==> src/rtl/vec_mul_pkg.sv <==
// Shared definitions for the vector-multiply sequencer: FSM encoding and
// default pipeline timing constants.
package vec_mul_pkg;

  // Cycles from ub_rd_en to a valid multiplier result.
  localparam int unsigned DefPipeLat  = 2;
  // Cycles the PE weight latch is held during a weight load.
  localparam int unsigned DefWloadCyc = 2;

  typedef enum logic [2:0] {
    StIdle,
    StLoadW,
    StStream,
    StDrain,
    StDone
  } seq_state_e;

  // Every state other than idle counts as an active job.
  function automatic logic state_is_busy(seq_state_e s);
    return s != StIdle;
  endfunction

endpackage

==> src/rtl/valid_delay_line.sv <==
// Fixed-depth shift register that delays a qualifier by DEPTH cycles.
// A synchronous flush empties every stage so that nothing in flight emerges.
module valid_delay_line #(
  parameter int unsigned WIDTH = 1,
  parameter int unsigned DEPTH = 2
) (
  input  logic             clk,
  input  logic             rst,
  input  logic             flush,
  input  logic [WIDTH-1:0] din,
  output logic [WIDTH-1:0] dout
);

  logic [WIDTH-1:0] stage_q [DEPTH];

  // Shift one stage per cycle; flush discards all in-flight entries.
  always_ff @(posedge clk or posedge rst) begin
    if (rst) begin
      for (int i = 0; i < DEPTH; i++) begin
        stage_q[i] <= '0;
      end
    end else if (flush) begin
      for (int i = 0; i < DEPTH; i++) begin
        stage_q[i] <= '0;
      end
    end else begin
      stage_q[0] <= din;
      for (int i = 1; i < DEPTH; i++) begin
        stage_q[i] <= stage_q[i-1];
      end
    end
  end

  assign dout = stage_q[DEPTH-1];

endmodule

==> src/rtl/vec_mul_sequencer.sv <==
// Sequencer for one vector-multiply job: loads a weight bank, streams
// num_vec vectors out of the Unified Buffer and writes the delayed results
// to consecutive result SRAM addresses.
module vec_mul_sequencer
  import vec_mul_pkg::*;
#(
  parameter int unsigned ADDRESSSIZE = 10,
  parameter int unsigned WBANK_AW    = 2,
  parameter int unsigned WLOAD_CYC   = DefWloadCyc,
  parameter int unsigned PIPE_LAT    = DefPipeLat
) (
  input  logic                   clk,
  input  logic                   rst,
  input  logic                   start,
  input  logic                   abort,
  input  logic [ADDRESSSIZE-1:0] num_vec,
  input  logic [ADDRESSSIZE-1:0] src_base,
  input  logic [ADDRESSSIZE-1:0] dst_base,
  input  logic [WBANK_AW-1:0]    wbank_sel,
  output logic [ADDRESSSIZE-1:0] ub_addr,
  output logic                   ub_rd_en,
  output logic [WBANK_AW-1:0]    wt_addr,
  output logic                   weight_reload,
  output logic [ADDRESSSIZE-1:0] res_addr,
  output logic                   res_wr_en,
  output logic                   busy,
  output logic                   done,
  output logic [ADDRESSSIZE-1:0] vec_count
);

  localparam int unsigned WlW = (WLOAD_CYC > 1) ? $clog2(WLOAD_CYC) : 1;
  localparam logic [WlW-1:0] WlLast = WlW'(WLOAD_CYC - 1);
  localparam logic [ADDRESSSIZE-1:0] AddrOne = ADDRESSSIZE'(1);

  seq_state_e state_q, state_d;

  logic [ADDRESSSIZE-1:0] num_vec_q;
  logic [ADDRESSSIZE-1:0] src_base_q;
  logic [ADDRESSSIZE-1:0] dst_base_q;
  logic [WBANK_AW-1:0]    wbank_q;
  logic [ADDRESSSIZE-1:0] rd_idx_q;
  logic [ADDRESSSIZE-1:0] vec_count_q;
  logic [WlW-1:0]         wl_cnt_q;

  logic job_latch;
  logic last_issue;
  logic last_write;
  logic rd_en;
  logic wr_en;

  // Final read issue and final result write of the latched job.
  assign last_issue = (rd_idx_q == (num_vec_q - AddrOne));
  assign last_write = wr_en && (vec_count_q == (num_vec_q - AddrOne));

  // State register.
  always_ff @(posedge clk or posedge rst) begin
    if (rst) begin
      state_q <= StIdle;
    end else begin
      state_q <= state_d;
    end
  end

  // Next-state and per-state strobes; abort overrides everything except idle.
  always_comb begin
    state_d       = state_q;
    job_latch     = 1'b0;
    rd_en         = 1'b0;
    weight_reload = 1'b0;
    done          = 1'b0;
    unique case (state_q)
      StIdle: begin
        if (start) begin
          job_latch = 1'b1;
          state_d   = (num_vec == '0) ? StDone : StLoadW;
        end
      end
      StLoadW: begin
        weight_reload = 1'b1;
        if (wl_cnt_q == WlLast) begin
          state_d = StStream;
        end
      end
      StStream: begin
        rd_en = 1'b1;
        if (last_issue) begin
          state_d = StDrain;
        end
      end
      StDrain: begin
        if (last_write) begin
          state_d = StDone;
        end
      end
      StDone: begin
        done    = 1'b1;
        state_d = StIdle;
      end
      default: state_d = StIdle;
    endcase
    if (abort && (state_q != StIdle)) begin
      state_d = StIdle;
      done    = 1'b0;
    end
  end

  // Job parameters are captured only when a start is accepted in idle.
  always_ff @(posedge clk or posedge rst) begin
    if (rst) begin
      num_vec_q  <= '0;
      src_base_q <= '0;
      dst_base_q <= '0;
      wbank_q    <= '0;
    end else if (job_latch) begin
      num_vec_q  <= num_vec;
      src_base_q <= src_base;
      dst_base_q <= dst_base;
      wbank_q    <= wbank_sel;
    end
  end

  // Weight-load cycle counter; idles at zero outside the load phase.
  always_ff @(posedge clk or posedge rst) begin
    if (rst) begin
      wl_cnt_q <= '0;
    end else if (state_q == StLoadW) begin
      wl_cnt_q <= wl_cnt_q + WlW'(1);
    end else begin
      wl_cnt_q <= '0;
    end
  end

  // Read index advances once per issued vector.
  always_ff @(posedge clk or posedge rst) begin
    if (rst) begin
      rd_idx_q <= '0;
    end else if (job_latch) begin
      rd_idx_q <= '0;
    end else if (rd_en) begin
      rd_idx_q <= rd_idx_q + AddrOne;
    end
  end

  // Results-written counter; also the offset for the next result address.
  always_ff @(posedge clk or posedge rst) begin
    if (rst) begin
      vec_count_q <= '0;
    end else if (job_latch) begin
      vec_count_q <= '0;
    end else if (wr_en) begin
      vec_count_q <= vec_count_q + AddrOne;
    end
  end

  // Read strobes emerge PIPE_LAT cycles later as result write strobes.
  valid_delay_line #(
    .WIDTH (1),
    .DEPTH (PIPE_LAT)
  ) u_valid_delay (
    .clk   (clk),
    .rst   (rst),
    .flush (abort),
    .din   (rd_en),
    .dout  (wr_en)
  );

  // Addresses wrap modulo 2^ADDRESSSIZE by plain truncating addition.
  assign ub_addr   = src_base_q + rd_idx_q;
  assign res_addr  = dst_base_q + vec_count_q;
  assign wt_addr   = wbank_q;
  assign ub_rd_en  = rd_en;
  assign res_wr_en = wr_en;
  assign vec_count = vec_count_q;
  assign busy      = state_is_busy(state_q);

endmodule
==> config.mk <==
export PLATFORM = asap7
export DESIGN_NAME = vec_mul_sequencer
export DESIGN_NICKNAME = d
export VERILOG_FILES = /design/src/rtl/vec_mul_pkg.sv /design/src/rtl/valid_delay_line.sv /design/src/rtl/vec_mul_sequencer.sv
export SDC_FILE = /design/constraint.sdc
export NUM_CORES = 1
export LEC_CHECK = 0
export BUFFER_PORTS_ARGS = -buffer_cell BUFx2_ASAP7_75t_R
export CAP_MARGIN = 20
export CORE_ASPECT_RATIO = 0.75
export CORE_MARGIN = 1
export CORE_UTILIZATION = 52
export CORNER = TC
export DETAILED_ROUTE_END_ITERATION = 8
export PLACE_DENSITY = 0.76
export SYNTH_ARGS = -nofsm -noshare
export SYNTH_HDL_FRONTEND = slang
export SYNTH_HIERARCHICAL = 1
export SYNTH_MINIMUM_KEEP_SIZE = 0
export SYNTH_SLANG_ARGS = --single-unit
==> constraint.sdc <==
# times in ps, capacitances in fF
create_clock -name clk -period 560 [get_ports clk]
set_input_delay 112 -clock clk [delete_from_list [all_inputs] [get_ports clk]]
set_output_delay 112 -clock clk [all_outputs]
set_load 2 [all_outputs]
Word level (Yosys, flattened, before mapping)
Cells that the tools add are included.

Output and inout bits: 37. Register bits after elaboration: 58.

Reduce and logical (&&, ||, !) cells: 8. Muxes and demuxes: 19. Equal/unequal tests: 10. $add $sub $neg: 6.

Operators with widths (number): $mux W10 (4); $add A10 B1 Y10 const B (2); $add A10 B10 Y10 (2); $eq A10 B10 Y1 (2); $mux W3 (6); $ne A3 B3 Y1 const B (4); $pmux W3 S4 (1); $logic_not A10 Y1 (1); $sub A10 B1 Y10 const B (1); $mux W1 (7); $eq A3 B2 Y1 const B (2); $reduce_and A4 Y1 (1); $reduce_bool A2 Y1 (2); $eq A3 B1 Y1 const B (1); $eq A3 B3 Y1 const B (1); $logic_not A3 Y1 (1); $reduce_bool A3 Y1 (1); $logic_and A1 B1 Y1 (2); $mux W2 (1); $add A1 B1 Y1 const B (1).

Logic depth before layout (Yosys ltp)
Gate-level depths: netlist of run 1.

Depth in word-level cells: 6. Depth in mapped cells: 14. Depth with buffers taken out: 12.

Modules after synthesis
The synthesis of run 1 kept the hierarchy.

Modules (own cells, without submodules): vec_mul_sequencer (instances 1, area an instance 57.693 µm², cells an instance 419); valid_delay_line (instances 1, area an instance 1.181 µm², cells an instance 8).

Worst setup path after synthesis of run 1
Ideal clock, no wire load.

Kind: flip-flop to output port. From: register vec_count_q[0], in the netlist vec_count[0]. To: output port res_addr[9]. Setup slack: 33.5 ps. Data arrival time: 414.5 ps. Buffers on the path: 2. Cell stages (with the launch flop): 15. Path through: DFFASRHQNx1 BUFx3 OR2x2 BUFx2 MAJx2 MAJx2 INVx1 FAx1 INVx1 FAx1 MAJx2 MAJx2 MAJx2 MAJx2 XNOR2x2.

Word-level cells in the longest chain between the ends: 1.

RTL lines: start, declared (line vec_mul_sequencer.sv:42) `logic [ADDRESSSIZE-1:0] vec_count_q;`; start signal, assigned (line vec_mul_sequencer.sv:151) `vec_count_q <= vec_count_q + AddrOne;`; $add A10 B10 Y10 (line vec_mul_sequencer.sv:169) `assign res_addr = dst_base_q + vec_count_q;`; end, declared (line vec_mul_sequencer.sv:24) `output logic [ADDRESSSIZE-1:0] res_addr,`.

Every way passes these cells.

Worst setup path in the final report of run 1
From: register dst_base_q[0]. To: output port res_addr[9].

Word-level cells in the longest chain between the ends: 1.

RTL lines: start, declared (line vec_mul_sequencer.sv:39) `logic [ADDRESSSIZE-1:0] dst_base_q;`; start signal, assigned (line vec_mul_sequencer.sv:117) `dst_base_q <= dst_base;`; $add A10 B10 Y10 (line vec_mul_sequencer.sv:169).

Every way passes these cells.

==> results of run 1 <==
==> synth_stat cells (5+ instances only) <==
| master | number |
|---|---|
| DFFASRHQNx1 | 58 |
| INVx1 | 56 |
| OA21x2 | 36 |
| NAND2x1 | 32 |
| XNOR2x2 | 31 |
| AO21x1 | 27 |
| AND3x1 | 25 |
| BUFx2 | 25 |
| AND2x2 | 18 |
| MAJx2 | 18 |
| OR3x1 | 14 |
| XOR2x2 | 13 |
| NOR2x1 | 10 |
| OR2x2 | 8 |
| FAx1 | 7 |
| OR4x1 | 5 |
==> path summary, 6_finish.rpt <==
path                                                  to  slack (ps)  depth (start not counted)
min in group clk                      u_valid_delay/dout          54                          1
worst min-delay path            u_valid_delay/stage_q[1]          50                          2
worst min register to register        u_valid_delay/dout          54                          1
max in group asynchronous                  src_base_q[7]         397                          2
worst max-delay path                         res_addr[9]          -9                         13
worst max register to register                state_q[1]         170                          6
==> registers in the layout (all words and copies together), names as in the netlist <==
register / count
src_base_q: 10
vec_count: 10
wt_addr: 2
dst_base_q: 10
u_valid_delay/stage_q: 1
rd_idx_q: 10
state_q: 3
u_valid_delay/dout: 1
wl_cnt_q: 1
num_vec_q: 10
==> critical path: stages (launching register included) <==
cell	delay [ps]
DFFASRHQNx1	63
OR2x2	29
MAJx2	27
MAJx2	29
INVx2	9
FAx1	20
INVx1	19
FAx1	27
MAJx2	36
MAJx2	30
MAJx2	29
MAJx2	28
XNOR2x2	29
BUFx3	18
==> through the flow <==
step	total power (uW)	hold WS [ps]	area (um^2)	util	instances
finish	690	49.6	69.6	0.637	625
global placement	587	53.7	66.8	0.612	598
floorplan	528	52.3	61.3	-	483
global route	717	46.7	69.6	0.637	625
CTS	685	48.3	69.1	0.632	621
detailed placement	593	54.0	66.8	0.612	598
==> layer usage <==
| layer | share of wire | vias to the layer above |
|---|---|---|
| M1 | - | 1581 |
| M2 | 0.36 | 2404 |
| M3 | 0.49 | 286 |
| M4 | 0.11 | 48 |
| M5 | 0.034 | 0 |
| M6 | 0 | 0 |
| M7 | 0 | - |
==> power by group <==
group          internal, uW  switching [uW]
Clock                  41.6            41.7
Combinational           218             173
Sequential              163            53.4
==> area by class of cell <==
| cell class | instances | area share |
|---|---|---|
| well taps | 66 | 0.0277 |
| flip-flops and latches | 58 | 0.316 |
| multi-input cells | 281 | 0.461 |
| repair buffers | 91 | 0.102 |
| tie cells | 58 | 0.0365 |
| inverters | 57 | 0.0369 |
| clock buffers | 14 | 0.0199 |
==> cell usage in the layout (no fill, tap or decap), types with 2 or more instances in the layout <==
master | synthesis | routed
AND2x2 | 18 | 18
AND3x1 | 25 | 25
AND4x1 | 3 | 3
AND5x1 | 4 | 4
AND5x2 | 2 | 2
AO21x1 | 27 | 27
AO22x1 | 2 | 2
AOI211x1 | 4 | 4
AOI21x1 | 2 | 2
BUFx2 | 25 | 72
BUFx3 | 3 | 21
BUFx4 | 0 | 9
BUFx6f | 0 | 2
DFFASRHQNx1 | 58 | 58
FAx1 | 7 | 7
INVx1 | 56 | 52
INVx2 | 1 | 5
MAJx2 | 18 | 18
NAND2x1 | 32 | 32
NAND3x1 | 2 | 2
NOR2x1 | 10 | 10
OA211x2 | 4 | 4
OA21x2 | 36 | 36
OA22x2 | 2 | 2
OAI21x1 | 4 | 4
OR2x2 | 8 | 8
OR3x1 | 14 | 14
OR4x1 | 5 | 5
OR5x1 | 2 | 2
TIEHIx1 | 2 | 58
XNOR2x2 | 31 | 31
XOR2x2 | 13 | 13
==> kinds of logic (layout without fill, tap and decap cells) <==
kind of cell,Yosys count,in the layout,synth area share
compound gates,85,85,0.155
xor+xnor,45,45,0.123
fa+ha+maj,25,25,0.0644
buf+inv,86,162,0.0800
flops,58,58,0.373
other cells,2,58,0.00149
simple gates,126,126,0.203
==> repair_timing <==
action,4_1_cts,5_1_grt
endpoints found under the setup margin,4,3
gates resized for setup,5,4
setup buffers,9,4
pin swaps,12,7
==> insert_results.sql, run 1 <==
INSERT INTO impl_metrics (metric_group, metric, value, unit) VALUES
('detailed_routing', 'firstDrtPassIters', '3', ''),
('detailed_routing', 'routed-via-count', '4319', ''),
('finish', 'n_fill_cell', '586', ''),
('clock_tree', 'clk_transition_reported_paths', '20', 'ps'),
('synthesis', 'postSynthCellCount', '427', ''),
('clock_tree', 'clockRootBuffer', 'BUFx4', ''),
('clock_tree', 'cts_tree', 'built', ''),
('timing', 'final_count_of_negative_setup_slack_endpoints', '1', ''),
('power_and_ir_drop', 'power.ir.vdd_worst', '0.00248', 'V'),
('timing', 'slew_violations', '0', ''),
('timing', 'maxClockFrequency', '1760', 'MHz'),
('finish', 'final_layout_size_suffix_gt1_frac', '0.438', ''),
('worst_setup_path', 'critPathLaunchType', 'flop', ''),
('timing', 'final_period_minus_worst_setup_slack', '569', 'ps'),
('detailed_routing', 'antenna_left', '0', ''),
('timing', 'post-route-period-util', '1.02', ''),
('floorplan', 'row_count', '33', ''),
('detailed_routing', 'm4_wirelength', '123', 'um'),
('detailed_routing', 'number_of_drc_markers_in_iteration_0', '108', ''),
('worst_setup_path', 'timing.setup.critical_path_class', 'flop to output port', ''),
('detailed_routing', 'wirelength_m2', '425', 'um'),
('grt', 'globalRouteOverflowTotal', '0', ''),
('grt', 'grt_use_m3', '0.183', ''),
('detailed_routing', 'detail_route.drc_violations', '0', ''),
('finish', 'area_taken_by_flip_flops_and_latches', '22.0', 'um^2'),
('synthesis', 'ys_warn_count', '33', ''),
('synthesis', 'synth-async-reset-ratio', '1.00', ''),
('grt', 'grt_pass1_wl', '1880', 'um'),
('timing', 'setup_repair_after_global_routing_missed_its_margin', 'true', ''),
('job', 'timing.max_cap.violations', '0', ''),
('floorplan', 'fp.coreArea', '109', 'um^2'),
('timing', 'max-slew-margin-rel', '0.208', ''),
('synthesis', 'post_synth_instance_area', '58.9', 'um^2'),
('detailed_routing', 'drt-wirelength-per-cell', '1.87', 'um'),
('clock_tree', 'postCtsHoldBufs', '0', ''),
('hold_path', 'holdCritPathClass', 'primary input to async pin', ''),
('worst_setup_path', 'r2r_start', 'state_q[1]', ''),
('power_and_ir_drop', 'leakage_power_summed_over_all_cells', '0.0524', 'uW'),
('grt', 'grt_util_m4', '0.0337', ''),
('floorplan', 'die_h', '11.2', 'um'),
('grt', 'use_m2', '0.198', ''),
('clock_tree', 'clock_latency', '61', 'ps'),
('outcome', 'outcome', 'finished with violations', ''),
('grt', 'globalRouteTotalUtil', '0.0902', ''),
('clock_tree', 'numClockSinks', '58', ''),
('timing', 'finalSetupTns', '-8.59', 'ps'),
('worst_setup_path', 'timing.critical_path.to_type', 'output port', ''),
('worst_setup_path', 'cp-startpoint', 'dst_base_q[0]', ''),
('worst_setup_path', 'cp.required', '448', 'ps'),
('synthesis', 'post_synth.cell_area_avg', '0.138', 'um^2'),
('worst_setup_path', 'worst-path-max-fanout', '2', ''),
('timing', 'worst_slew_pin_slew', '254', 'ps'),
('floorplan', 'dieArea', '160', 'um^2'),
('grt', 'first_global_vias', '4120', ''),
('synthesis', 'synth_seq_area_share', '0.373', ''),
('grt', 'top_usage_layer', 'M2', ''),
('placed_design', 'numPortBuffers', '72', ''),
('clock_tree', 'cts_buffer_depth', '2', ''),
('floorplan', 'io_pins', '73', ''),
('synthesis', 'synth_top_cell_area_share', '0.373', ''),
('timing', 'fin_worst_skew', '3.36', 'ps'),
('timing', 'final.setup.worst_slack', '-8.59', 'ps'),
('timing', 'finalHoldViolations', '0', ''),
('synthesis', 'yosys_register_bits', '58', ''),
('clock_tree', 'cts-buffers-inserted', '9', ''),
('outcome', 'failed_checks', 'setup timing', ''),
('finish', 'multi_input_logic_area', '32.1', 'um^2'),
('detailed_routing', 'wirelength', '1170', 'um'),
('placed_design', 'dpl_wire_length', '852', 'um'),
('finish', 'layout-area-overhead-vs-synth', '18.2', '%'),
('grt', 'grt_start_max_net_pins', '57', '');
Note: power is estimated with default switching activity, not from simulation.
==> run 2, diff against run 1 <==
ABC_AREA = 1   (was not set)
PLACE_DENSITY = 0.78   (was 0.76)
clock period = 510 ps   (was 560 ps; I/O delays follow)
==> run 2 against run 1 <==
Against the previous run:
- the run still ends with setup timing unresolved
- first-iteration DRC count is 52% lower
- combinational power increased by 35%
- final area rose by 6.2%
- hold slack got worse by 12 ps
- via count rose by 4.8%
- sequential cell count unchanged
- total power increased by 25%
- clock skew increased by 0.79 ps
- register-to-register slack worse by 67 ps
- non-clock buffer count rose by 3
- synthesized area is 5.5% higher
- critical path type unchanged
- largest cell class unchanged
- highest routed layer unchanged
==> insert_results.sql, run 2 <==
INSERT INTO impl_metrics (metric_group, metric, value, unit) VALUES
('job', 'timing.max_cap.violations', '0', ''),
('power_and_ir_drop', 'seq_power_share', '0.266', ''),
('grt', 'grt_start_max_net_pins', '57', ''),
('worst_setup_path', 'reg2reg_setup_slack', '103', 'ps'),
('finish', 'num-nets-final', '665', ''),
('clock_tree', 'cts_buffer_depth', '2', ''),
('timing', 'final_period_minus_worst_setup_slack', '540', 'ps'),
('hold_path', 'holdCritPathClass', 'primary input to async pin', ''),
('placed_design', 'postPlaceCellArea', '70.7', 'um^2'),
('outcome', 'outcome', 'finished with violations', ''),
('detailed_routing', 'drt-wirelength-per-cell', '1.75', 'um'),
('grt', 'first_global_vias', '4305', ''),
('grt', 'globalRouteOverflowTotal', '0', ''),
('clock_tree', 'cts-buffers-inserted', '9', ''),
('finish', 'most-common-layout-cells', 'INVx1, BUFx2, DFFASRHQNx1, TIEHIx1, NOR2x1', ''),
('finish', 'post_layout_nonfiller_instances', '695', ''),
('grt', 'grt_pass1_wl', '1980', 'um'),
('floorplan', 'io_pins', '73', ''),
('power_and_ir_drop', 'leakage_power_summed_over_all_cells', '0.0529', 'uW'),
('timing', 'final_count_of_negative_setup_slack_endpoints', '6', ''),
('clock_tree', 'numClockSinks', '58', ''),
('worst_setup_path', 'worst-r2r-cell-count', '11', ''),
('detailed_routing', 'detail_route.drc_violations', '0', ''),
('synthesis', 'synth_seq_area_share', '0.354', ''),
('outcome', 'failed_checks', 'setup timing', ''),
('floorplan', 'dieArea', '168', 'um^2'),
('power_and_ir_drop', 'p_comb_frac', '0.610', ''),
('synthesis', 'synth_area_leader_cell', 'DFFASRHQNx1', ''),
('timing', 'slew_violations', '0', ''),
('floorplan', 'floorplan.initialDensity', '0.538', ''),
('grt', 'grt_use_m3', '0.169', ''),
('detailed_routing', 'vias_per_cell', '6.51', ''),
('detailed_routing', 'number_of_drc_markers_in_iteration_0', '52', ''),
('synthesis', 'postSynthCellCount', '481', ''),
('finish', 'most_common_cell_after_layout_fill_and_taps_aside', 'INVx1', ''),
('worst_setup_path', 'timing.rr.end', 'state_q[1]', ''),
('grt', 'use_m2', '0.214', ''),
('worst_setup_path', 'timing.setup.critical_path_class', 'flop to output port', ''),
('worst_setup_path', 'cp_slowest_stage_delay', '65', 'ps'),
('finish', 'finalInstanceArea', '73.9', 'um^2'),
('floorplan', 'fp.coreArea', '116', 'um^2'),
('floorplan', 'chipWidth', '14.6', 'um'),
('floorplan', 'row_count', '34', ''),
('worst_setup_path', 'worst-path-max-fanout', '3', ''),
('worst_setup_path', 'cp.required', '408', 'ps'),
('clock_tree', 'clockRootBuffer', 'BUFx4', ''),
('worst_setup_path', 'timing.critical_path.to_type', 'output port', ''),
('synthesis', 'yosysUniqueCellTypes', '36', ''),
('finish', 'final_layout_size_suffix_gt1_frac', '0.303', ''),
('worst_setup_path', 'critical_path.top_delay_family', 'compound AO/OA/AOI/OAI gates', ''),
('worst_setup_path', 'critPathArrivalTime', '438', 'ps'),
('synthesis', 'yosys.cell_count.top_type', 'INVx1', ''),
('worst_setup_path', 'r2r_start', 'num_vec_q[0]', ''),
('finish', 'layout.core_utilization', '0.640', ''),
('power_and_ir_drop', 'internal_pwr_total', '473', 'uW'),
('power_and_ir_drop', 'p_switching', '389', 'uW'),
('synthesis', 'post_synth.cell_area_avg', '0.129', 'um^2'),
('clock_tree', 'clk_transition_reported_paths', '22', 'ps'),
('grt', 'top_usage_layer', 'M2', ''),
('worst_setup_path', 'worst-path-buf-inv', '4', ''),
('timing', 'finalHoldViolations', '0', ''),
('finish', 'insertedDiodeCount', '0', ''),
('timing', 'maxClockFrequency', '1850', 'MHz'),
('synthesis', 'ys_warn_count', '33', ''),
('synthesis', 'synth_flop_cell', 'DFFASRHQNx1', ''),
('grt', 'grt_util_m4', '0.0422', ''),
('grt', 'globalRouteTotalUtil', '0.0915', ''),
('timing', 'fin_worst_skew', '4.15', 'ps'),
('detailed_routing', 'antenna_left', '0', ''),
('timing', 'worst_slew_pin_slew', '250', 'ps'),
('worst_setup_path', 'crit_chain', 'INVx2 -> NAND2x1 -> OA21x2 -> OAI22x1 -> FAx1 -> INVx1 -> FAx1 -> INVx1 -> AO21x1 -> AO21x1 -> AO221x1 -> OA21x2 -> XOR2x2 -> BUFx3', ''),
('synthesis', 'synth.area.top_cells', 'DFFASRHQNx1, XOR2x2, NOR2x1', ''),
('synthesis', 'post_synth_instance_area', '62.1', 'um^2'),
('clock_tree', 'h-tree-depth', '3', ''),
('floorplan', 'die_h', '11.5', 'um'),
('detailed_routing', 'routed-via-count', '4525', ''),
('placed_design', 'dpl_wire_length', '932', 'um'),
('timing', 'setup_repair_after_global_routing_missed_its_margin', 'true', ''),
('placed_design', 'routabilityCongestion', '0.538', ''),
('power_and_ir_drop', 'power.density', '11700', 'nW/um^2'),
('synthesis', 'synth_top_cell_area_share', '0.354', ''),
('timing', 'post-route-period-util', '1.06', ''),
('worst_setup_path', 'library_cell_contributing_the_largest_single_delay_on_the_critical_path', 'DFFASRHQNx1', ''),
('detailed_routing', 'firstDrtPassIters', '4', ''),
('power_and_ir_drop', 'power.ir.vdd_worst', '0.00286', 'V'),
('synthesis', 'netlist_top_cells_count', 'INVx1, DFFASRHQNx1, NOR2x1', ''),
('power_and_ir_drop', 'power_frac_clock', '0.124', ''),
('worst_setup_path', 'critPathLaunchType', 'flop', ''),
('finish', 'layout-area-overhead-vs-synth', '19.0', '%'),
('clock_tree', 'cts_tree', 'built', ''),
('detailed_routing', 'wirelength', '1220', 'um'),
('synthesis', 'yosys_register_bits', '58', ''),
('clock_tree', 'clock_latency', '62', 'ps'),
('synthesis', 'synth-async-reset-ratio', '1.00', ''),
('timing', 'max-slew-margin-rel', '0.219', ''),
('clock_tree', 'postCtsHoldBufs', '0', ''),
('placed_design', 'numPortBuffers', '72', ''),
('timing', 'final.setup.worst_slack', '-30.2', 'ps'),
('placed_design', 'placed_cells', '665', ''),
('power_and_ir_drop', 'switching_share', '0.451', '');
[run 2: power groups by stage]
| stage | combinational, uW | sequential (uW) | clock [uW] |
|---|---|---|---|
| after floorplan | 453 | 215 | 0 |
| after global placement | 504 | 231 | 0 |
| after detailed placement | 511 | 233 | 0 |
| after CTS | 525 | 229 | 109 |
| after global routing | 552 | 233 | 114 |
| final | 526 | 229 | 107 |
[run 2: layout make-up]
type	instances	area, um^2
Clock buffer	11	1.33
Clock inverter	5	0.423
Fill cell	635	41.6
Inverter	82	3.66
Multi-Input combinational cell	319	34.6
Sequential cell	58	22.0
Tap cell	68	1.98
Tie cell	58	2.54
Timing Repair Buffer	94	7.33
[run 2: layer usage]
layer / wire length, um / share of wire / vias to the layer above
M7: 0 / 0 / -
M6: 0 / 0 / 0
M5: 43 / 0.035 / 0
M4: 147 / 0.12 / 51
M3: 559 / 0.46 / 273
M2: 464 / 0.38 / 2471
M1: - / - / 1730
[run 2: worst max path at each step]
| stage | to | start | slack [ps] | cells after the start |
|---|---|---|---|---|
| finish | res_addr[9] | vec_count[0] | -30 | 14 |
| global route | res_addr[9] | dst_base_q[0] | -49 | 14 |
| detailed placement | ub_addr[8] | src_base_q[0] | 21 | 12 |
| CTS | res_addr[9] | dst_base_q[0] | -31 | 14 |
| global placement | ub_addr[9] | src_base_q[0] | 29 | 12 |
| floorplan | res_addr[9] | vec_count[0] | 24 | 13 |
[run 2: stage by stage]
| stage | setup TNS, ps | total power [uW] | worst slack (ps) | hold WS, ps |
|---|---|---|---|---|
| final | -89.7 | 862 | -30.2 | 37.6 |
| after global routing | -234 | 899 | -49.1 | 33.6 |
| after CTS | -107 | 863 | -31.2 | 36.0 |
| after detailed placement | 0 | 743 | 21.2 | 60.0 |
| after global placement | 0 | 735 | 29.1 | 59.2 |
| after floorplan | 0 | 669 | 24.0 | 57.2 |
[run 2: repair_timing]
| item | 4_1_cts | 5_1_grt |
|---|---|---|
| gates resized for setup | 9 | 1 |
| pin swaps | 13 | 11 |
| setup buffers | 12 | 3 |
| cloned | 0 | 0 |
| endpoints found under the setup margin | 7 | 7 |
[run 2: cell families after synthesis]
family          after synthesis  share of synthesized area
fa+ha+maj                     7                     0.0230
compound gates              108                      0.180
buf+inv                     102                     0.0869
other cells                   2                    0.00141
flops                        58                      0.354
simple gates                164                      0.251
xor+xnor                     40                      0.104
==> run 3, diff against run 2 <==
PLACE_DENSITY = 0.75   (was 0.78)
clock period = 625 ps   (was 510 ps; I/O delays follow)
==> run 3 against run 2 <==
Against the previous run:
- the run now ends clean
- worst setup slack improved by 51 ps
- first-iteration DRC count increased by 92%
- clock power decreased by 17%
- utilization decreased by 1.6 points
==> insert_results.sql, run 3 (synthesis results as in run 2) <==
INSERT INTO impl_metrics (metric_group, metric, value, unit) VALUES
('floorplan', 'row_count', '34', ''),
('timing', 'post-route-period-util', '0.967', ''),
('grt', 'globalRouteTotalUtil', '0.0900', ''),
('timing', 'final_count_of_negative_setup_slack_endpoints', '0', ''),
('finish', 'insertedDiodeCount', '0', ''),
('clock_tree', 'cts_setup_buffers', '0', ''),
('worst_setup_path', 'cp.required', '500', 'ps'),
('detailed_routing', 'wirelength', '1220', 'um'),
('clock_tree', 'postCtsHoldBufs', '0', ''),
('detailed_routing', 'drt-wirelength-per-cell', '1.81', 'um'),
('worst_setup_path', 'worst-path-max-fanout', '7', ''),
('finish', 'most-common-layout-cells', 'INVx1, BUFx2, DFFASRHQNx1, TIEHIx1, NOR2x1', ''),
('clock_tree', 'numClockSinks', '58', ''),
('worst_setup_path', 'critPathArrivalTime', '479', 'ps'),
('timing', 'setup_repair_after_global_routing_missed_its_margin', 'false', ''),
('detailed_routing', 'routed-via-count', '4478', ''),
('power_and_ir_drop', 'leakage_power_summed_over_all_cells', '0.0494', 'uW'),
('outcome', 'outcome', 'complete, no violations', ''),
('detailed_routing', 'number_of_drc_markers_in_iteration_0', '100', ''),
('floorplan', 'io_pins', '73', ''),
('floorplan', 'dieArea', '168', 'um^2'),
('timing', 'worst_slew_pin_slew', '261', 'ps'),
('finish', 'layout-area-overhead-vs-synth', '16.1', '%'),
('hold_path', 'holdCritPathClass', 'flop to flop', ''),
('power_and_ir_drop', 'power.ir.vdd_worst', '0.00225', 'V'),
('placed_design', 'routabilityCongestion', '0.526', ''),
('finish', 'most_common_cell_after_layout_fill_and_taps_aside', 'INVx1', ''),
('clock_tree', 'clk_transition_reported_paths', '20', 'ps'),
('placed_design', 'dpl_wire_length', '930', 'um'),
('clock_tree', 'h-tree-depth', '3', ''),
('placed_design', 'numPortBuffers', '72', ''),
('timing', 'finalHoldViolations', '0', ''),
('worst_setup_path', 'critPathLaunchType', 'flop', ''),
('detailed_routing', 'firstDrtPassIters', '4', ''),
('grt', 'grt_pass1_wl', '1940', 'um'),
('finish', 'num-nets-final', '646', ''),
('floorplan', 'die_h', '11.5', 'um'),
('timing', 'final_period_minus_worst_setup_slack', '604', 'ps'),
('finish', 'final_layout_size_suffix_gt1_frac', '0.276', ''),
('grt', 'grt_start_max_net_pins', '57', ''),
('timing', 'slew_violations', '0', ''),
('power_and_ir_drop', 'power', '692', 'uW'),
('detailed_routing', 'vias_per_cell', '6.64', ''),
('clock_tree', 'post_cts_resize_count', '0', ''),
('timing', 'max-slew-margin-rel', '0.186', ''),
('job', 'timing.max_cap.violations', '0', ''),
('floorplan', 'fp.coreArea', '116', 'um^2'),
('worst_setup_path', 'timing.setup.critical_path_class', 'flop to output port', ''),
('detailed_routing', 'detail_route.drc_violations', '0', ''),
('worst_setup_path', 'timing.critical_path.to_type', 'output port', ''),
('power_and_ir_drop', 'power.density', '9600', 'nW/um^2'),
('clock_tree', 'clock_latency', '62', 'ps'),
('timing', 'finalSetupTns', '0', 'ps'),
('floorplan', 'chipWidth', '14.6', 'um'),
('floorplan', 'floorplan.initialDensity', '0.538', ''),
('timing', 'maxClockFrequency', '1650', 'MHz'),
('clock_tree', 'clockRootBuffer', 'BUFx4', ''),
('timing', 'fin_worst_skew', '4.12', 'ps'),
('clock_tree', 'cts-buffers-inserted', '9', ''),
('detailed_routing', 'antenna_left', '0', ''),
('grt', 'first_global_vias', '4158', ''),
('finish', 'n_fill_cell', '673', ''),
('clock_tree', 'cts_buffer_depth', '2', ''),
('clock_tree', 'cts_tree', 'built', ''),
('grt', 'globalRouteOverflowTotal', '0', '');
-- run 3: cell count changes in the layout (fill, tap and decap cells not counted) --
cell,delta
BUFx2,+7
BUFx3,-26
BUFx8,+2
INVx1,+2
INVx2,-2
INVx3,-1
INVx4,-2
INVx5,-1
-- run 3: layer usage --
metal / track usage / routed length, um / part of all wire / vias to the layer above
M7: 0 / 0 / 0 / -
M6: 0 / 0 / 0 / 0
M5: 0.0273 / 42 / 0.034 / 0
M4: 0.0350 / 145 / 0.12 / 53
M3: 0.166 / 553 / 0.45 / 258
M2: 0.216 / 478 / 0.39 / 2477
M1: - / - / - / 1690
-- run 3: power breakdown --
| group | internal (uW) | switching (uW) | total [uW] |
|---|---|---|---|
| Clock | 50.3 | 38.7 | 89.1 |
| Combinational | 188 | 223 | 411 |
| Sequential | 143 | 48.3 | 192 |
| Total | 382 | 310 | 692 |
-- run 3: final timing paths --
kind	start	end	slack, ps	depth (start not counted)
min in group asynchronous	rst	u_valid_delay/dout	61	2
max	rd_idx_q[0]	ub_addr[8]	21	12
max reg2reg	num_vec_q[0]	state_q[1]	214	11
min reg2reg	u_valid_delay/stage_q[1]	u_valid_delay/dout	58	1
min	u_valid_delay/stage_q[1]	u_valid_delay/dout	58	1
max in group asynchronous	rst	dst_base_q[8]	444	2
-- run 3: final cells by class --
class	count	area, um^2	area share
clock buffer	13	1.68	0.0233
clock inverter	1	0.0729	0.00101
tie	58	2.54	0.0352
inverter	82	3.63	0.0504
multi-input combinational	319	34.6	0.480
timing repair buffer	75	5.57	0.0773
sequential	58	22.0	0.305
tap	68	1.98	0.0275
-- run 3: worst max-delay path, cell delays in order, from the launching register on --
cell         delay, ps
DFFASRHQNx1         88
NOR2x1              29
FAx1                53
OAI22x1             22
OA22x2              30
FAx1                22
INVx1               26
FAx1                26
INVx1               19
AO221x1             31
OA21x2              19
XOR2x2              32
BUFx2               20
-- run 3: through the flow --
step                area (um^2)  hold WS [ps]  setup WS (ps)  cells   util
floorplan                  64.5          57.2            116    537      -
global placement           70.3          58.9           93.6    660  0.609
detailed placement         70.3          59.5           88.4    660  0.609
CTS                        72.1          59.0           19.8    674  0.624
global route               72.1          58.3          0.805    674  0.624
finish                     72.1          58.5           20.6    674  0.624
